### src/rtl/axi_ddr3_memtest.sv
// Purpose: AXI4 master that writes an LFSR pattern over a region in 4x32-bit bursts, reads it back and counts errors.
// Latency: AW valid the cycle after start; then one handshake per beat, one outstanding transaction at a time.
// Backpressure: every channel waits indefinitely on ready/valid; valid, address and data hold while stalled.
//
// Ports: clock/reset_ni (synchronous, active-low); start_i/base_i launch a test;
// busy_o/done_o/pass_o/errors_o report status; axi_aw*/axi_w*/axi_b*/axi_ar*/axi_r* form the AXI4 master.
// Optional macro MEMTEST_ERROR_CAPTURE_EN adds fail_addr_o/fail_exp_o/fail_got_o (first data-mismatch beat).
module axi_ddr3_memtest #(
    parameter int          WIDTH  = 32,
    parameter int          ADDRS  = 27,
    parameter int          REQID  = 4,
    parameter int          BURSTS = 16,
    parameter logic [31:0] SEED   = 32'h1234_5678
) (
    input  logic                 clock,
    input  logic                 reset_ni,
    input  logic                 start_i,
    input  logic [ADDRS-1:0]     base_i,
    output logic                 busy_o,
    output logic                 done_o,
    output logic                 pass_o,
    output logic [15:0]          errors_o,
    output logic                 axi_awvalid_o,
    input  logic                 axi_awready_i,
    output logic [ADDRS-1:0]     axi_awaddr_o,
    output logic [REQID-1:0]     axi_awid_o,
    output logic [7:0]           axi_awlen_o,
    output logic [1:0]           axi_awburst_o,
    output logic                 axi_wvalid_o,
    input  logic                 axi_wready_i,
    output logic                 axi_wlast_o,
    output logic [WIDTH/8-1:0]   axi_wstrb_o,
    output logic [WIDTH-1:0]     axi_wdata_o,
    input  logic                 axi_bvalid_i,
    output logic                 axi_bready_o,
    input  logic [1:0]           axi_bresp_i,
    input  logic [REQID-1:0]     axi_bid_i,
    output logic                 axi_arvalid_o,
    input  logic                 axi_arready_i,
    output logic [ADDRS-1:0]     axi_araddr_o,
    output logic [REQID-1:0]     axi_arid_o,
    output logic [7:0]           axi_arlen_o,
    output logic [1:0]           axi_arburst_o,
    input  logic                 axi_rvalid_i,
    output logic                 axi_rready_o,
    input  logic                 axi_rlast_i,
    input  logic [1:0]           axi_rresp_i,
    input  logic [REQID-1:0]     axi_rid_i,
    input  logic [WIDTH-1:0]     axi_rdata_i
`ifdef MEMTEST_ERROR_CAPTURE_EN
    ,
    output logic [ADDRS-1:0]     fail_addr_o,
    output logic [WIDTH-1:0]     fail_exp_o,
    output logic [WIDTH-1:0]     fail_got_o
`endif
);

    localparam int          CW   = $clog2(BURSTS) + 1;
    localparam logic [31:0] TAPS = 32'h8020_0003;
    localparam logic [CW-1:0] LAST_BURST = CW'(BURSTS - 1);

    typedef enum logic [2:0] {
        S_IDLE, S_AW, S_W, S_B, S_AR, S_R, S_DONE
    } state_t;

    state_t            state_q, state_d;
    logic [ADDRS-1:0]  base_q;
    logic [ADDRS-1:0]  addr_q;
    logic [CW-1:0]     burst_q;
    logic [1:0]        beat_q;
    logic [31:0]       lfsr_q;
    logic [31:0]       lfsr_nxt;
    logic [15:0]       errors_q;
    logic [1:0]        err_inc;
    logic [16:0]       err_sum;
    logic [15:0]       errors_sat;
    logic              last_burst;
    logic              data_bad;
    logic              unused_inputs;

    // ID fields are always 0 so responses need no ID matching; base low nibble is forced to 0.
    assign unused_inputs = ^{base_i[3:0], axi_bid_i, axi_rid_i};

    assign last_burst = (burst_q == LAST_BURST);
    assign data_bad   = (axi_rdata_i != lfsr_q[WIDTH-1:0]);

    // Galois LFSR, shifting right; taps folded in when the outgoing bit is 1.
    always_comb begin
        lfsr_nxt = lfsr_q >> 1;
        if (lfsr_q[0]) begin
            lfsr_nxt = (lfsr_q >> 1) ^ TAPS;
        end
    end

    // Per-beat error contribution; a read beat can add up to 3 (data, resp, rlast placement).
    always_comb begin
        err_inc = 2'd0;
        if (state_q == S_B && axi_bvalid_i) begin
            err_inc = 2'(axi_bresp_i != 2'b00);
        end else if (state_q == S_R && axi_rvalid_i) begin
            err_inc = 2'(data_bad) + 2'(axi_rresp_i != 2'b00)
                    + 2'(axi_rlast_i != (beat_q == 2'd3));
        end
        err_sum    = {1'b0, errors_q} + 17'(err_inc);
        errors_sat = err_sum[16] ? 16'hFFFF : err_sum[15:0];
    end

    // Next-state and handshake outputs.
    always_comb begin
        state_d       = state_q;
        axi_awvalid_o = 1'b0;
        axi_wvalid_o  = 1'b0;
        axi_bready_o  = 1'b0;
        axi_arvalid_o = 1'b0;
        axi_rready_o  = 1'b0;
        case (state_q)
            S_IDLE, S_DONE: begin
                if (start_i) state_d = S_AW;
            end
            S_AW: begin
                axi_awvalid_o = 1'b1;
                if (axi_awready_i) state_d = S_W;
            end
            S_W: begin
                axi_wvalid_o = 1'b1;
                if (axi_wready_i && beat_q == 2'd3) state_d = S_B;
            end
            S_B: begin
                axi_bready_o = 1'b1;
                if (axi_bvalid_i) state_d = last_burst ? S_AR : S_AW;
            end
            S_AR: begin
                axi_arvalid_o = 1'b1;
                if (axi_arready_i) state_d = S_R;
            end
            S_R: begin
                axi_rready_o = 1'b1;
                if (axi_rvalid_i && beat_q == 2'd3) state_d = last_burst ? S_DONE : S_AR;
            end
            default: state_d = S_IDLE;
        endcase
    end

    always_ff @(posedge clock) begin
        if (!reset_ni) begin
            state_q  <= S_IDLE;
            base_q   <= '0;
            addr_q   <= '0;
            burst_q  <= '0;
            beat_q   <= 2'd0;
            lfsr_q   <= SEED;
            errors_q <= 16'd0;
        end else begin
            state_q <= state_d;
            case (state_q)
                S_IDLE, S_DONE: begin
                    if (start_i) begin
                        base_q   <= {base_i[ADDRS-1:4], 4'b0000};
                        addr_q   <= {base_i[ADDRS-1:4], 4'b0000};
                        burst_q  <= '0;
                        beat_q   <= 2'd0;
                        lfsr_q   <= SEED;
                        errors_q <= 16'd0;
                    end
                end
                S_W: begin
                    if (axi_wready_i) begin
                        lfsr_q <= lfsr_nxt;
                        beat_q <= beat_q + 2'd1;
                    end
                end
                S_B: begin
                    if (axi_bvalid_i) begin
                        errors_q <= errors_sat;
                        if (last_burst) begin
                            // Rewind so the read phase regenerates the written sequence.
                            burst_q <= '0;
                            addr_q  <= base_q;
                            lfsr_q  <= SEED;
                        end else begin
                            burst_q <= burst_q + CW'(1);
                            addr_q  <= addr_q + ADDRS'(16);
                        end
                    end
                end
                S_R: begin
                    if (axi_rvalid_i) begin
                        errors_q <= errors_sat;
                        lfsr_q   <= lfsr_nxt;
                        beat_q   <= beat_q + 2'd1;
                        if (beat_q == 2'd3 && !last_burst) begin
                            burst_q <= burst_q + CW'(1);
                            addr_q  <= addr_q + ADDRS'(16);
                        end
                    end
                end
                default: ;
            endcase
        end
    end

`ifdef MEMTEST_ERROR_CAPTURE_EN
    logic cap_vld_q;

    always_ff @(posedge clock) begin
        if (!reset_ni) begin
            cap_vld_q   <= 1'b0;
            fail_addr_o <= '0;
            fail_exp_o  <= '0;
            fail_got_o  <= '0;
        end else if ((state_q == S_IDLE || state_q == S_DONE) && start_i) begin
            cap_vld_q   <= 1'b0;
            fail_addr_o <= '0;
            fail_exp_o  <= '0;
            fail_got_o  <= '0;
        end else if (state_q == S_R && axi_rvalid_i && data_bad && !cap_vld_q) begin
            cap_vld_q   <= 1'b1;
            fail_addr_o <= addr_q + ADDRS'({beat_q, 2'b00});
            fail_exp_o  <= lfsr_q[WIDTH-1:0];
            fail_got_o  <= axi_rdata_i;
        end
    end
`else
    // Error capture registers are not built in this configuration.
`endif

    assign busy_o        = (state_q != S_IDLE) && (state_q != S_DONE);
    assign done_o        = (state_q == S_DONE);
    assign pass_o        = (state_q == S_DONE) && (errors_q == 16'd0);
    assign errors_o      = errors_q;

    assign axi_awaddr_o  = addr_q;
    assign axi_awid_o    = '0;
    assign axi_awlen_o   = 8'd3;
    assign axi_awburst_o = 2'b01;
    assign axi_wlast_o   = (state_q == S_W) && (beat_q == 2'd3);
    assign axi_wstrb_o   = '1;
    assign axi_wdata_o   = lfsr_q[WIDTH-1:0];
    assign axi_araddr_o  = addr_q;
    assign axi_arid_o    = '0;
    assign axi_arlen_o   = 8'd3;
    assign axi_arburst_o = 2'b01;

endmodule

### config.mk
export PLATFORM = asap7
export DESIGN_NAME = axi_ddr3_memtest
export DESIGN_NICKNAME = d
export VERILOG_FILES = /design/src/rtl/axi_ddr3_memtest.sv
export SDC_FILE = /design/constraint.sdc
export NUM_CORES = 1
export LEC_CHECK = 0
export ABC_AREA = 1
export BUFFER_PORTS_ARGS = -buffer_cell BUFx2_ASAP7_75t_R
export CELL_PAD_IN_SITES_DETAIL_PLACEMENT = 1
export CELL_PAD_IN_SITES_GLOBAL_PLACEMENT = 1
export CORE_ASPECT_RATIO = 1.5
export CORE_MARGIN = 1
export CORE_UTILIZATION = 43
export CORNER = TC
export CTS_CLUSTER_SIZE = 12
export DETAILED_ROUTE_END_ITERATION = 6
export PLACE_DENSITY_LB_ADDON = 0.25
export SLEW_MARGIN = 15
export SYNTH_ARGS = -nofsm -noshare
export SYNTH_HDL_FRONTEND = slang
export SYNTH_SLANG_ARGS = --single-unit
export TNS_END_PERCENT = 50
### constraint.sdc
# times in ps, capacitances in fF
create_clock -name clock -period 1505 [get_ports clock]
set_input_delay 301 -clock clock [delete_from_list [all_inputs] [get_ports clock]]
set_output_delay 301 -clock clock [all_outputs]
set_load 5 [all_outputs]
After elaboration in Yosys (flattened, before gate mapping)

Index checks and enable logic that the tools add are counted.

Output and inout port bits: 143
Latch bits: 0
Memories kept: 0
Memory bits (read-only): 0
Word-level logic and storage cells: 103
Flip-flop bits (word level): 108
RAM bits: 0
Input bits: 80

Shifts and indexed selects: 0
Bitwise gates (word level): 1
Reduce and logical (&&, ||, !) cells: 24
Multiply operators: 0
Add/subtract/negate cells: 6
Magnitude comparators: 0
Multiplexer cells: 44
Divide/modulo/power cells: 0
Eq/ne operators: 21

Operators with widths:

| operator                                                               | count |
|---|---|
| 32-bit 2-to-1 mux                                                      | 6 |
| 27-bit 2-to-1 mux                                                      | 5 |
| 32-bit case mux with 4 select lines                                    | 1 |
| 27-bit case mux with 3 select lines                                    | 1 |
| 16-bit 2-to-1 mux                                                      | 4 |
| 16-bit case mux with 3 select lines                                    | 1 |
| 32-bit inequality test                                                 | 1 |
| 27-bit by 5-bit adder with 27-bit output (second input constant)       | 1 |
| 5-bit 2-to-1 mux                                                       | 5 |
| 3-bit 2-to-1 mux                                                       | 7 |
| 3-bit case mux with 6 select lines                                     | 1 |
| 16-bit by 2-bit adder with 17-bit output                               | 1 |
| 16-bit zero test                                                       | 1 |
| 2-bit inequality test (second input constant)                          | 8 |
| 5-bit case mux with 3 select lines                                     | 1 |
| 2-bit 2-to-1 mux                                                       | 6 |
| 6-bit AND reduction                                                    | 2 |
| 3-bit equality test (second input constant)                            | 3 |
| 3-bit nonzero test                                                     | 3 |
| 1-bit logical AND                                                      | 8 |
| 4-bit AND reduction                                                    | 2 |
| 3-bit by 2-bit equality test with 1-bit output (second input constant) | 2 |
| 2-bit case mux with 3 select lines                                     | 1 |
| 5-bit by 1-bit adder with 5-bit output (second input constant)         | 1 |
| 18 further kinds                                                       | 24 |

Longest topological paths before layout

Gate-level depths: netlist of the first run.

Word-level depth: 9
Depth in mapped cells: 19
Gate-level depth less buffers: 19

Worst setup path before layout of the first run

OpenSTA, ideal clock, no wires.

Path type: input-to-reg
From: input port axi_rdata_i[20]
To: register errors_q[10] (netlist: errors_o[10])
Arrival: 782.8 ps
Path slack: 705.0 ps
Path buffers: 0
Stages on the path: 19
Cells stage by stage: INVx1 > OA22x2 > AND4x1 > AND4x1 > NAND2x1 > FAx1 > OR3x1 > AO21x1 > INVx1 > FAx1 > NOR2x1 > AND2x2 > AND3x1 > AND3x1 > INVx1 > OA21x2 > NOR2x1 > AO21x1 > AND2x2

Word-level cells in the longest chain between the ends: 9
Elaborated cells between the ends (all ways): 10
Those cells by class: add/sub (3); eq/ne (1); mux (6)

Ends and longest elaborated chain:

| element                                     | line     | text |
|---|---|---|
| start: declaration                          | 49       | `input logic [WIDTH-1:0] axi_rdata_i` |
| 32-bit inequality test *                    | 85       | `assign data_bad = (axi_rdata_i != lfsr_q[WIDTH-1:0]);` |
| 1-bit by 1-bit adder with 2-bit output *    | 101      | `err_inc = 2'(data_bad) + 2'(axi_rresp_i != 2'b00)` |
| 2-bit by 1-bit adder with 2-bit output *    | 102      | `+ 2'(axi_rlast_i != (beat_q == 2'd3));` |
| 2-bit 2-to-1 mux *                          | 100      | `end else if (state_q == S_R && axi_rvalid_i) begin` |
| 2-bit 2-to-1 mux *                          | 98       | `if (state_q == S_B && axi_bvalid_i) begin` |
| 16-bit by 2-bit adder with 17-bit output *  | 104      | `err_sum = {1'b0, errors_q} + 17'(err_inc);` |
| 16-bit 2-to-1 mux *                         | 105      | `errors_sat = err_sum[16] ? 16'hFFFF : err_sum[15:0];` |
| 16-bit 2-to-1 mux, on equally long branches | 187, 173 |  |
| 16-bit case mux with 3 select lines *       | 155      | `case (state_q)` |
| end signal: assignment                      | 174      | `errors_q <= errors_sat;` |
| end signal: assignment                      | 188      | `errors_q <= errors_sat;` |
| end: declaration                            | 73       | `logic [15:0] errors_q;` |

Every way passes the cells marked *; elsewhere a longest branch is shown, timed or not. The select of a mux whose other input is x is not followed.
A chain may end at the register's enable or synchronous reset.

Final worst setup path of the first run

Same ends and word-level chain as after synthesis.

==> impl_metrics.tcl, run 1 <==
set metrics [dict create \
    min_to "burst_q[4]" \
    die_y_um 20.33 \
    setup_tns_ps 0 \
    row_count 67 \
    p_leak_nw 94.84 \
    end_kind "register" \
    cts.reportedPaths.clkPinSlew_ps 31 \
    layout.nets 1037 \
    min_path_cells 2 \
    clockBufferDepth 2 \
    syn_avg_cell_area_sq_um 0.1157 \
    ant_nets 0 \
    status "completed" \
    setup_viol_count_final 0 \
    ys_async_sr_fraction_pct 0 \
    drv_cap 0 \
    core-area_sq_um 219.8 \
    grt_pass1_vias 7364 \
    ys.flop_type "DFFHQNx1" \
    chipWidth_um 14.22 \
    worst_pin_slew_ps 230.1 \
    critPathKind "in2reg" \
    areaGrowthSynthToFinish_pct 13.48 \
    slew_headroom_pct 28.09 \
    drive_gt1_share_pct 39.69 \
    finalHoldViolations 0 \
    place_congestion 0.5437 \
    synth.area.top_cells "DFFHQNx1, BUFx2, NOR2x1" \
    cp_max_fo 8 \
    firstDrtPassIters 4 \
    grt_max_degree 72 \
    cts_resized 0 \
    layout_min_cycle_time_ps 803.9 \
    finalCritPeriodShare_pct 53.42 \
    wl_um 2348 \
    cp.arrival_ps 859 \
    antenna_cells 0 \
    hold_ws_ps 59.85 \
    yosysTopAreaCell "DFFHQNx1" \
    root_buffer "BUFx4" \
    start_util_pct 43.80 \
    grt_pass1_wl_um 3640 \
    reg2reg_slack_ps 868 \
    grt_overflow 0 \
    ys_seq_area_share_pct 31.50 \
    worstHoldStart "burst_q[4]" \
    drtIter0Drc 174 \
    drcViolationCount 0 \
    design_area_sq_um 109.2 \
    synthTopCellsByCount "INVx1, DFFHQNx1, BUFx2" \
    num_vias 7391 \
    peakVddDrop_v 0.001136 \
    p_total_mw 0.4927 \
    io_pins 223 \
    ys_ff_latch 104 \
    r2r_cells 19 \
    reg2reg_from "axi_wdata_o[2]" \
    rsz0062_at_grt "no" \
    cts_tree "built" \
    synth.most_common_cell "INVx1" \
    hpwl_um 1781 \
    required_ps 1560 \
    io_buffers 170 \
    yosysUniqueCellTypes 39 \
    grt.total_usage_pct 9.984 \
    cts_buffers 9 \
    dieArea_sq_um 289.0 \
    syn-instance-count 832 \
    reg2reg_to "errors_o[10]" \
    clock_sinks 104 \
    max_freq_mhz 1244 \
    synthesis.area_sq_um 96.27 \
    wl_per_cell_um 2.146 \
    place_area_sq_um 107.1 \
    hold_buffers 0 \
    viasPerCell 6.756 \
    htreeDepth 3 \
    ys.warnings.count 1 \
    start_kind "input pin" \
    post_cts.repair.setup_buffers 0 \
    slew_viol_final 0 \
    hold_class "reg2reg" \
    power_density_mw_per_mm2 4510 \
    fillCellCount 1656 \
    clk_latency_ps 69 \
    yosys.area.top_type_share_pct 31.50 \
    skew_ps 5.379 \
]
critical path: stages:
cell and delay [ps]:
BUFx2 16, INVx1 13, OA22x2 25, AND4x1 29
AND4x1 36, NAND2x1 18, FAx1 43, OR3x1 36
AO21x1 27, INVx1 20, FAx1 31, NOR2x1 31
AND2x2 35, AND3x1 33, AND3x1 50, INVx1 36
OA21x2 29, NOR2x1 9, AO21x1 16, AND2x2 19
layer usage:
layer | vias up | track usage [%] | wire length (um)
M4 | 120 | 3.972 | 216
M3 | 373 | 21.69 | 1204
M5 | 0 | 3.712 | 129
M7 | - | 0 | 0
M6 | 0 | 0 | 0
M2 | 3999 | 19.02 | 798
M1 | 2899 | - | -
worst max-delay path by stage:
| stage | startpoint | to | slack, ps | depth (start not counted) |
|---|---|---|---|---|
| floorplan | axi_rdata_i[20] | errors_o[10] | 705 | 19 |
| global placement | axi_rdata_i[20] | errors_o[10] | 629 | 20 |
| detailed placement | axi_rdata_i[20] | errors_o[10] | 627 | 20 |
| CTS | axi_rdata_i[20] | errors_o[10] | 705 | 20 |
| global route | axi_rdata_i[20] | errors_o[10] | 686 | 20 |
| finish | axi_rdata_i[20] | errors_o[10] | 701 | 20 |
layout make-up:
cell class                      count  area, sq um  share of cell area (%)
Clock buffer                       14        1.954                   1.788
Clock inverter                      2       0.1750                  0.1601
Inverter                          118        5.336                   4.885
Multi-Input combinational cell    509        53.14                   48.65
Sequential cell                   104        30.33                   27.76
Tap cell                          134        3.907                   3.577
Tie cell                           40        1.750                   1.601
Timing Repair Buffer              173        12.66                   11.58
metrics by stage:
stage          utilization (%)  setup WS [ps]  cells
2_1_floorplan                -          705.0    870
3_3_place_gp             48.74          629.3   1078
3_5_place_dp             48.74          626.9   1078
4_1_cts                  49.70          705.2   1094
5_1_grt                  49.70          685.8   1094
6_report                 49.70          701.1   1094
placed cells by master, fill, tap and decap left out, types with 3 or more instances in the layout:
master / n
NAND3x1: 4
AOI22x1: 11
AOI211x1: 3
INVx2: 9
INVx1: 108
AND3x1: 21
BUFx4: 9
AO32x1: 4
DFFHQNx1: 104
TIEHIx1: 10
BUFx2: 171
OAI22x1: 3
NAND2x1: 61
NAND2x2: 5
OA211x2: 47
AO221x1: 4
AO21x1: 64
OR4x1: 3
OA22x2: 6
OAI21x1: 19
AND4x1: 18
BUFx3: 3
XOR2x2: 25
OA21x2: 52
AOI21x1: 21
AND2x2: 38
NOR2x1: 66
OR3x1: 21
TIELOx1: 30
kinds of logic (layout without fill, tap and decap cells):
group	after synthesis	after routing	share of synthesized area, %
flip-flops	104	104	31.50
adder cells (fa/ha/maj)	2	2	0.4240
AO/OA/AOI/OAI	237	237	26.96
other	2	40	0.09087
AND/OR/NAND/NOR	244	244	23.49
buffers and inverters	217	307	13.21
XOR/XNOR	26	26	4.331
state kept, by name, indices dropped and copies added, names as in the netlist:
name          flops
axi_araddr_o     23
axi_wdata_o      32
base_q           23
beat_q            2
burst_q           5
errors_o         16
state_q           3
where the power goes:
group          total (mW)  leakage [nW]  internal, mW  switching [mW]
clock              0.0544          2.81        0.0255          0.0289
sequential          0.147          23.2         0.125          0.0212
combinational       0.292          68.8         0.120           0.172
Power figures use the tool's default switching activity.
==> inputs of run 2 (changes only) <==
--- a/config.mk
+++ b/config.mk
@@ -11,7 +11,7 @@
 export CELL_PAD_IN_SITES_GLOBAL_PLACEMENT = 1
 export CORE_ASPECT_RATIO = 1.5
 export CORE_MARGIN = 1
-export CORE_UTILIZATION = 43
+export CORE_UTILIZATION = 40
 export CORNER = TC
 export CTS_CLUSTER_SIZE = 12
 export DETAILED_ROUTE_END_ITERATION = 6
==> constraint.sdc (replaced) <==
# times in ps, capacitances in fF
create_clock -name clock -period 815 [get_ports clock]
set_input_delay 163 -clock clock [delete_from_list [all_inputs] [get_ports clock]]
set_output_delay 163 -clock clock [all_outputs]
set_load 5 [all_outputs]
==> run 2 against run 1 <==
Sequential power grew 84%. Largest cell class unchanged. Cell area increased by 0.19%. First-iteration DRC count down 1.7%. Clock power up 83%.
==> impl_metrics.tcl, run 2 (same netlist as run 1, synthesis figures left out) <==
set metrics [dict create \
    start_kind "input pin" \
    die_y_um 21.00 \
    cts_resized 0 \
    worstHoldStart "beat_q[1]" \
    wl_per_cell_um 2.199 \
    layout_min_cycle_time_ps 661.5 \
    hpwl_um 1797 \
    reg2reg_from "axi_wdata_o[2]" \
    use_m3_pct 20.62 \
    clk_latency_ps 70 \
    peakVddDrop_v 0.001829 \
    firstDrtPassIters 3 \
    p_leak_nw 94.90 \
    place_congestion 0.5596 \
    critPathKind "in2reg" \
    clockBufferDepth 2 \
    top_usage_layer "M3" \
    max_freq_mhz 1512 \
    setup_tns_ps 0 \
    fillCellCount 1704 \
    crit_start "axi_rdata_i[20]" \
    drtIter0Drc 171 \
    drv_cap 0 \
    wl_m4_um 227 \
    areaGrowthSynthToFinish_pct 13.69 \
    cp.arrival_ps 718 \
    antenna_cells 0 \
    grt_pass1_wl_um 3702 \
    slew_viol_final 0 \
    slowest_delay_ps 51 \
    core-area_sq_um 238.8 \
    slowest_stage "AND3x1" \
    power_density_mw_per_mm2 8310 \
    cts_tree "built" \
    m3WireLength_um 1235 \
    start_util_pct 40.31 \
    required_ps 872 \
    grt_overflow 0 \
    end_kind "register" \
    drcViolationCount 0 \
    dieArea_sq_um 308.0 \
    worst_pin_slew_ps 194.0 \
    viasPerCell 6.647 \
    crit_chain "BUFx2 -> INVx1 -> OA22x2 -> AND4x1 -> AND4x1 -> NAND2x1 -> FAx1 -> OR3x1 -> AO21x1 -> INVx1 -> FAx1 -> NOR2x1 -> AND2x2 -> AND3x1 -> AND3x1 -> INVx1 -> OA21x2 -> NOR2x1 -> AO21x1 -> AND2x2" \
    rsz0062_at_grt "no" \
    drive_gt1_share_pct 39.69 \
    grt_max_degree 72 \
    htreeDepth 3 \
    seqCellArea_sq_um 30.33 \
    ant_nets 0 \
    status "completed" \
    num_vias 7312 \
    hold_class "reg2reg" \
    p_total_mw 0.9096 \
    skew_ps 5.871 \
    grt.total_usage_pct 9.526 \
    io_buffers 170 \
    cts.reportedPaths.clkPinSlew_ps 29 \
    setup_viol_count_final 0 \
    finalHoldViolations 0 \
    root_buffer "BUFx4" \
    slew_headroom_pct 39.39 \
    multi_input_area_sq_um 53.14 \
    post_cts.repair.setup_buffers 0 \
    finalCritPeriodShare_pct 81.16 \
    hold_buffers 0 \
    layout.nets 1038 \
    wl_um 2419 \
    largest_register_ffs 32 \
    mostFrequentLayoutCells "BUFx2, INVx1, DFFHQNx1" \
    cts_buffers 9 \
    cp_max_fo 8 \
    crit_top_cell "INVx1" \
    grt_pass1_vias 7280 \
    io_pins 223 \
    row_count 70 \
    chipWidth_um 14.67 \
    final_common_cell "BUFx2" \
    clock_sinks 104 \
    m2_usage_pct 18.41 \
    gr-usage-m4_pct 4.014 \
    m2Wirelength_um 851 \
]
[run 2: worst max-delay path, delay by kind of cell]
family | cells | cell delay, ps
fa+ha+maj | 2 | 72
compound gates | 4 | 97
buf+inv | 4 | 85
simple gates | 10 | 296
[run 2: where the power goes]
| group | switching [mW] | total, mW | internal (mW) |
|---|---|---|---|
| Sequential | 0.0394 | 0.271 | 0.231 |
| Combinational | 0.318 | 0.539 | 0.221 |
| Clock | 0.0535 | 0.0995 | 0.0461 |
[run 2: worst paths after layout]
path,slack (ps),cells past startpoint,endpoint
max,154,20,errors_o[10]
min,60,1,beat_q[1]
max reg2reg,178,19,errors_o[10]
min reg2reg,60,1,beat_q[1]
[run 2: layout make-up]
type                       count  area share [%]
clock buffer                  13           1.718
tie                           40           1.599
clock inverter                 2          0.1732
tap                          140           3.730
timing repair buffer         174           11.64
inverter                     118           4.875
multi-input combinational    509           48.55
sequential                   104           27.71
[run 2: per-stage QoR]
stage / std cells / area, sq um / setup slack, ps / util (%) / hold slack [ps]
floorplan: 870 / 97.93 / 153.0 / - / 58.10
global placement: 1085 / 107.4 / 76.92 / 44.96 / 61.11
detailed placement: 1085 / 107.4 / 75.47 / 44.96 / 60.94
CTS: 1100 / 109.5 / 154.1 / 45.83 / 60.67
global route: 1100 / 109.5 / 133.7 / 45.83 / 63.20
finish: 1100 / 109.5 / 153.5 / 45.83 / 60.28
[run 2: routing by layer]
metal,up-vias,part of all wire [%]
M6,0,0
M1,2900,-
M3,346,51
M4,105,9.4
M5,0,4.3
M2,3961,35
M7,-,0
==> inputs of run 3 (changes only) <==
==> constraint.sdc (replaced) <==
# times in ps, capacitances in fF
create_clock -name clock -period 660 [get_ports clock]
set_input_delay 132 -clock clock [delete_from_list [all_inputs] [get_ports clock]]
set_output_delay 132 -clock clock [all_outputs]
set_load 5 [all_outputs]
==> run 3 against run 2 <==
Worst hold slack worse by 0.35 ps. Sequential cell count unchanged. Final cell count grew 0.45%. Largest cell class unchanged. Register-to-register slack lost 86 ps. First-iteration DRC count decreased by 4.7%. Sequential share of layout area barely moved. Critical path depth shrank 1. Combinational power rose by 24%. Die area is the same. Non-clock buffer count increased by 4. Clock-buffer cell count increased by 1.
==> impl_metrics.tcl, run 3 (same netlist as run 1, synthesis figures left out) <==
set metrics [dict create \
    grt.total_usage_pct 9.514 \
    gr-usage-m4_pct 4.300 \
    drcViolationCount 0 \
    setup_viol_count_final 0 \
    final_util_pct 45.78 \
    cts_buffers 9 \
    clock_sinks 104 \
    cts_resized 0 \
    final_cells 1105 \
    cp_top_family "simple AND/OR/NAND/NOR gates" \
    status "completed" \
    dieArea_sq_um 308.0 \
    die_y_um 21.00 \
    setup_ws_ps 91.69 \
    cts.reportedPaths.clkPinSlew_ps 29 \
    row_count 70 \
    use_m3_pct 20.42 \
    p_total_mw 1.102 \
    clockBufferDepth 2 \
    drive_gt1_share_pct 40.00 \
    areaGrowthSynthToFinish_pct 13.57 \
    crit_top_cell "INVx1" \
    cts_tree "built" \
    setup_tns_ps 0 \
    path_buf_inv 3 \
    place_area_sq_um 107.7 \
    hpwl_um 1815 \
    m2_usage_pct 18.38 \
    mostFrequentLayoutCells "BUFx2, INVx1, DFFHQNx1" \
    peakVddDrop_v 0.002889 \
    finalCritPeriodShare_pct 86.11 \
    wl_per_cell_um 2.179 \
    grt_pass1_wl_um 3699 \
    ant_nets 0 \
    cp_max_fo 5 \
    firstDrtPassIters 4 \
    hold_buffers 0 \
    slowest_stage "DFFHQNx1" \
    start_kind "register" \
    grt_max_degree 71 \
    layout_min_cycle_time_ps 568.3 \
    dp_slack_ps 16.05 \
    clk_latency_ps 69 \
    required_ps 716 \
    wl_um 2408 \
    io_pins 223 \
    post_cts.repair.setup_buffers 0 \
    largest_register_ffs 32 \
    slew_headroom_pct 28.82 \
    final_common_cell "BUFx2" \
    placed_cells 1089 \
    end_kind "register" \
    max_freq_mhz 1760 \
    grt_pass1_vias 7350 \
    layout.nets 1042 \
    root_buffer "BUFx4" \
    htreeDepth 3 \
    cp.arrival_ps 624 \
    hold_class "reg2reg" \
    hold_ws_ps 59.93 \
    slew_viol_final 0 \
    antenna_cells 0 \
    skew_ps 6.360 \
    num_vias 7385 \
    place_congestion 0.5604 \
    finalHoldViolations 0 \
    power_density_mw_per_mm2 10080 \
    io_buffers 170 \
    crit_chain "INVx1 -> OA22x2 -> AND4x1 -> AND4x1 -> NAND2x1 -> FAx1 -> OR3x1 -> AO21x1 -> INVx1 -> FAx1 -> NOR2x1 -> AND2x2 -> AND3x1 -> AND3x1 -> INVx1 -> OA21x2 -> NOR2x1 -> AO21x1 -> AND2x2" \
    p_leak_nw 94.72 \
    drv_cap 0 \
    design_area_sq_um 109.3 \
    viasPerCell 6.683 \
    grt_overflow 0 \
    rsz0062_at_grt "no" \
    top_usage_layer "M3" \
    drtIter0Drc 163 \
    worst_pin_slew_ps 227.8 \
    critPathKind "reg2reg" \
    chipWidth_um 14.67 \
    start_util_pct 40.31 \
    core-area_sq_um 238.8 \
    slowest_delay_ps 60 \
]
-- run 3: cell count changes in the layout (fill, tap and decap cells not counted) --
cell	change
BUFx3	+4
INVx6	-1
BUFx10	-1
BUFx2	+3
BUFx24	-1
INVx3	+1
-- run 3: final timing paths --
check                        from      endpoint  slack, ps  cells after the start
hold reg to reg        burst_q[4]    burst_q[4]         60                      2
setup reg to reg  axi_wdata_o[29]  errors_o[10]         92                     19
setup / recovery  axi_wdata_o[29]  errors_o[10]         92                     19
hold / removal         burst_q[4]    burst_q[4]         60                      2
-- run 3: cell type report --
| class | count | area (sq um) |
|---|---|---|
| clock buffers | 14 | 1.458 |
| clock inverters | 2 | 0.1458 |
| fillers | 1683 | 129.5 |
| inverters | 118 | 5.336 |
| multi-input cells | 509 | 53.14 |
| flip-flops and latches | 104 | 30.33 |
| well taps | 140 | 4.082 |
| tie cells | 40 | 1.750 |
| repair buffers | 178 | 13.09 |
-- run 3: worst reg2reg max path: stages (launching register included) --
cell	delay [ps]
DFFHQNx1	60
INVx1	30
OA22x2	34
AND4x1	33
AND4x1	33
NAND2x1	16
FAx1	41
OR3x1	35
AO21x1	27
INVx1	20
FAx1	31
NOR2x1	20
AND2x2	24
AND3x1	29
AND3x1	30
INVx1	23
OA21x2	26
NOR2x1	10
AO21x1	16
AND2x2	19
-- run 3: layer usage --
metal	up-vias	wire (um)
M5	0	109
M1	2909	-
M6	0	0
M2	4013	841
M4	110	236
M3	353	1221
M7	-	0
-- run 3: report_power, final --
part / internal, mW / switching (mW)
Sequential: 0.286 / 0.0487
Clock: 0.0395 / 0.0625
Combinational: 0.273 / 0.393
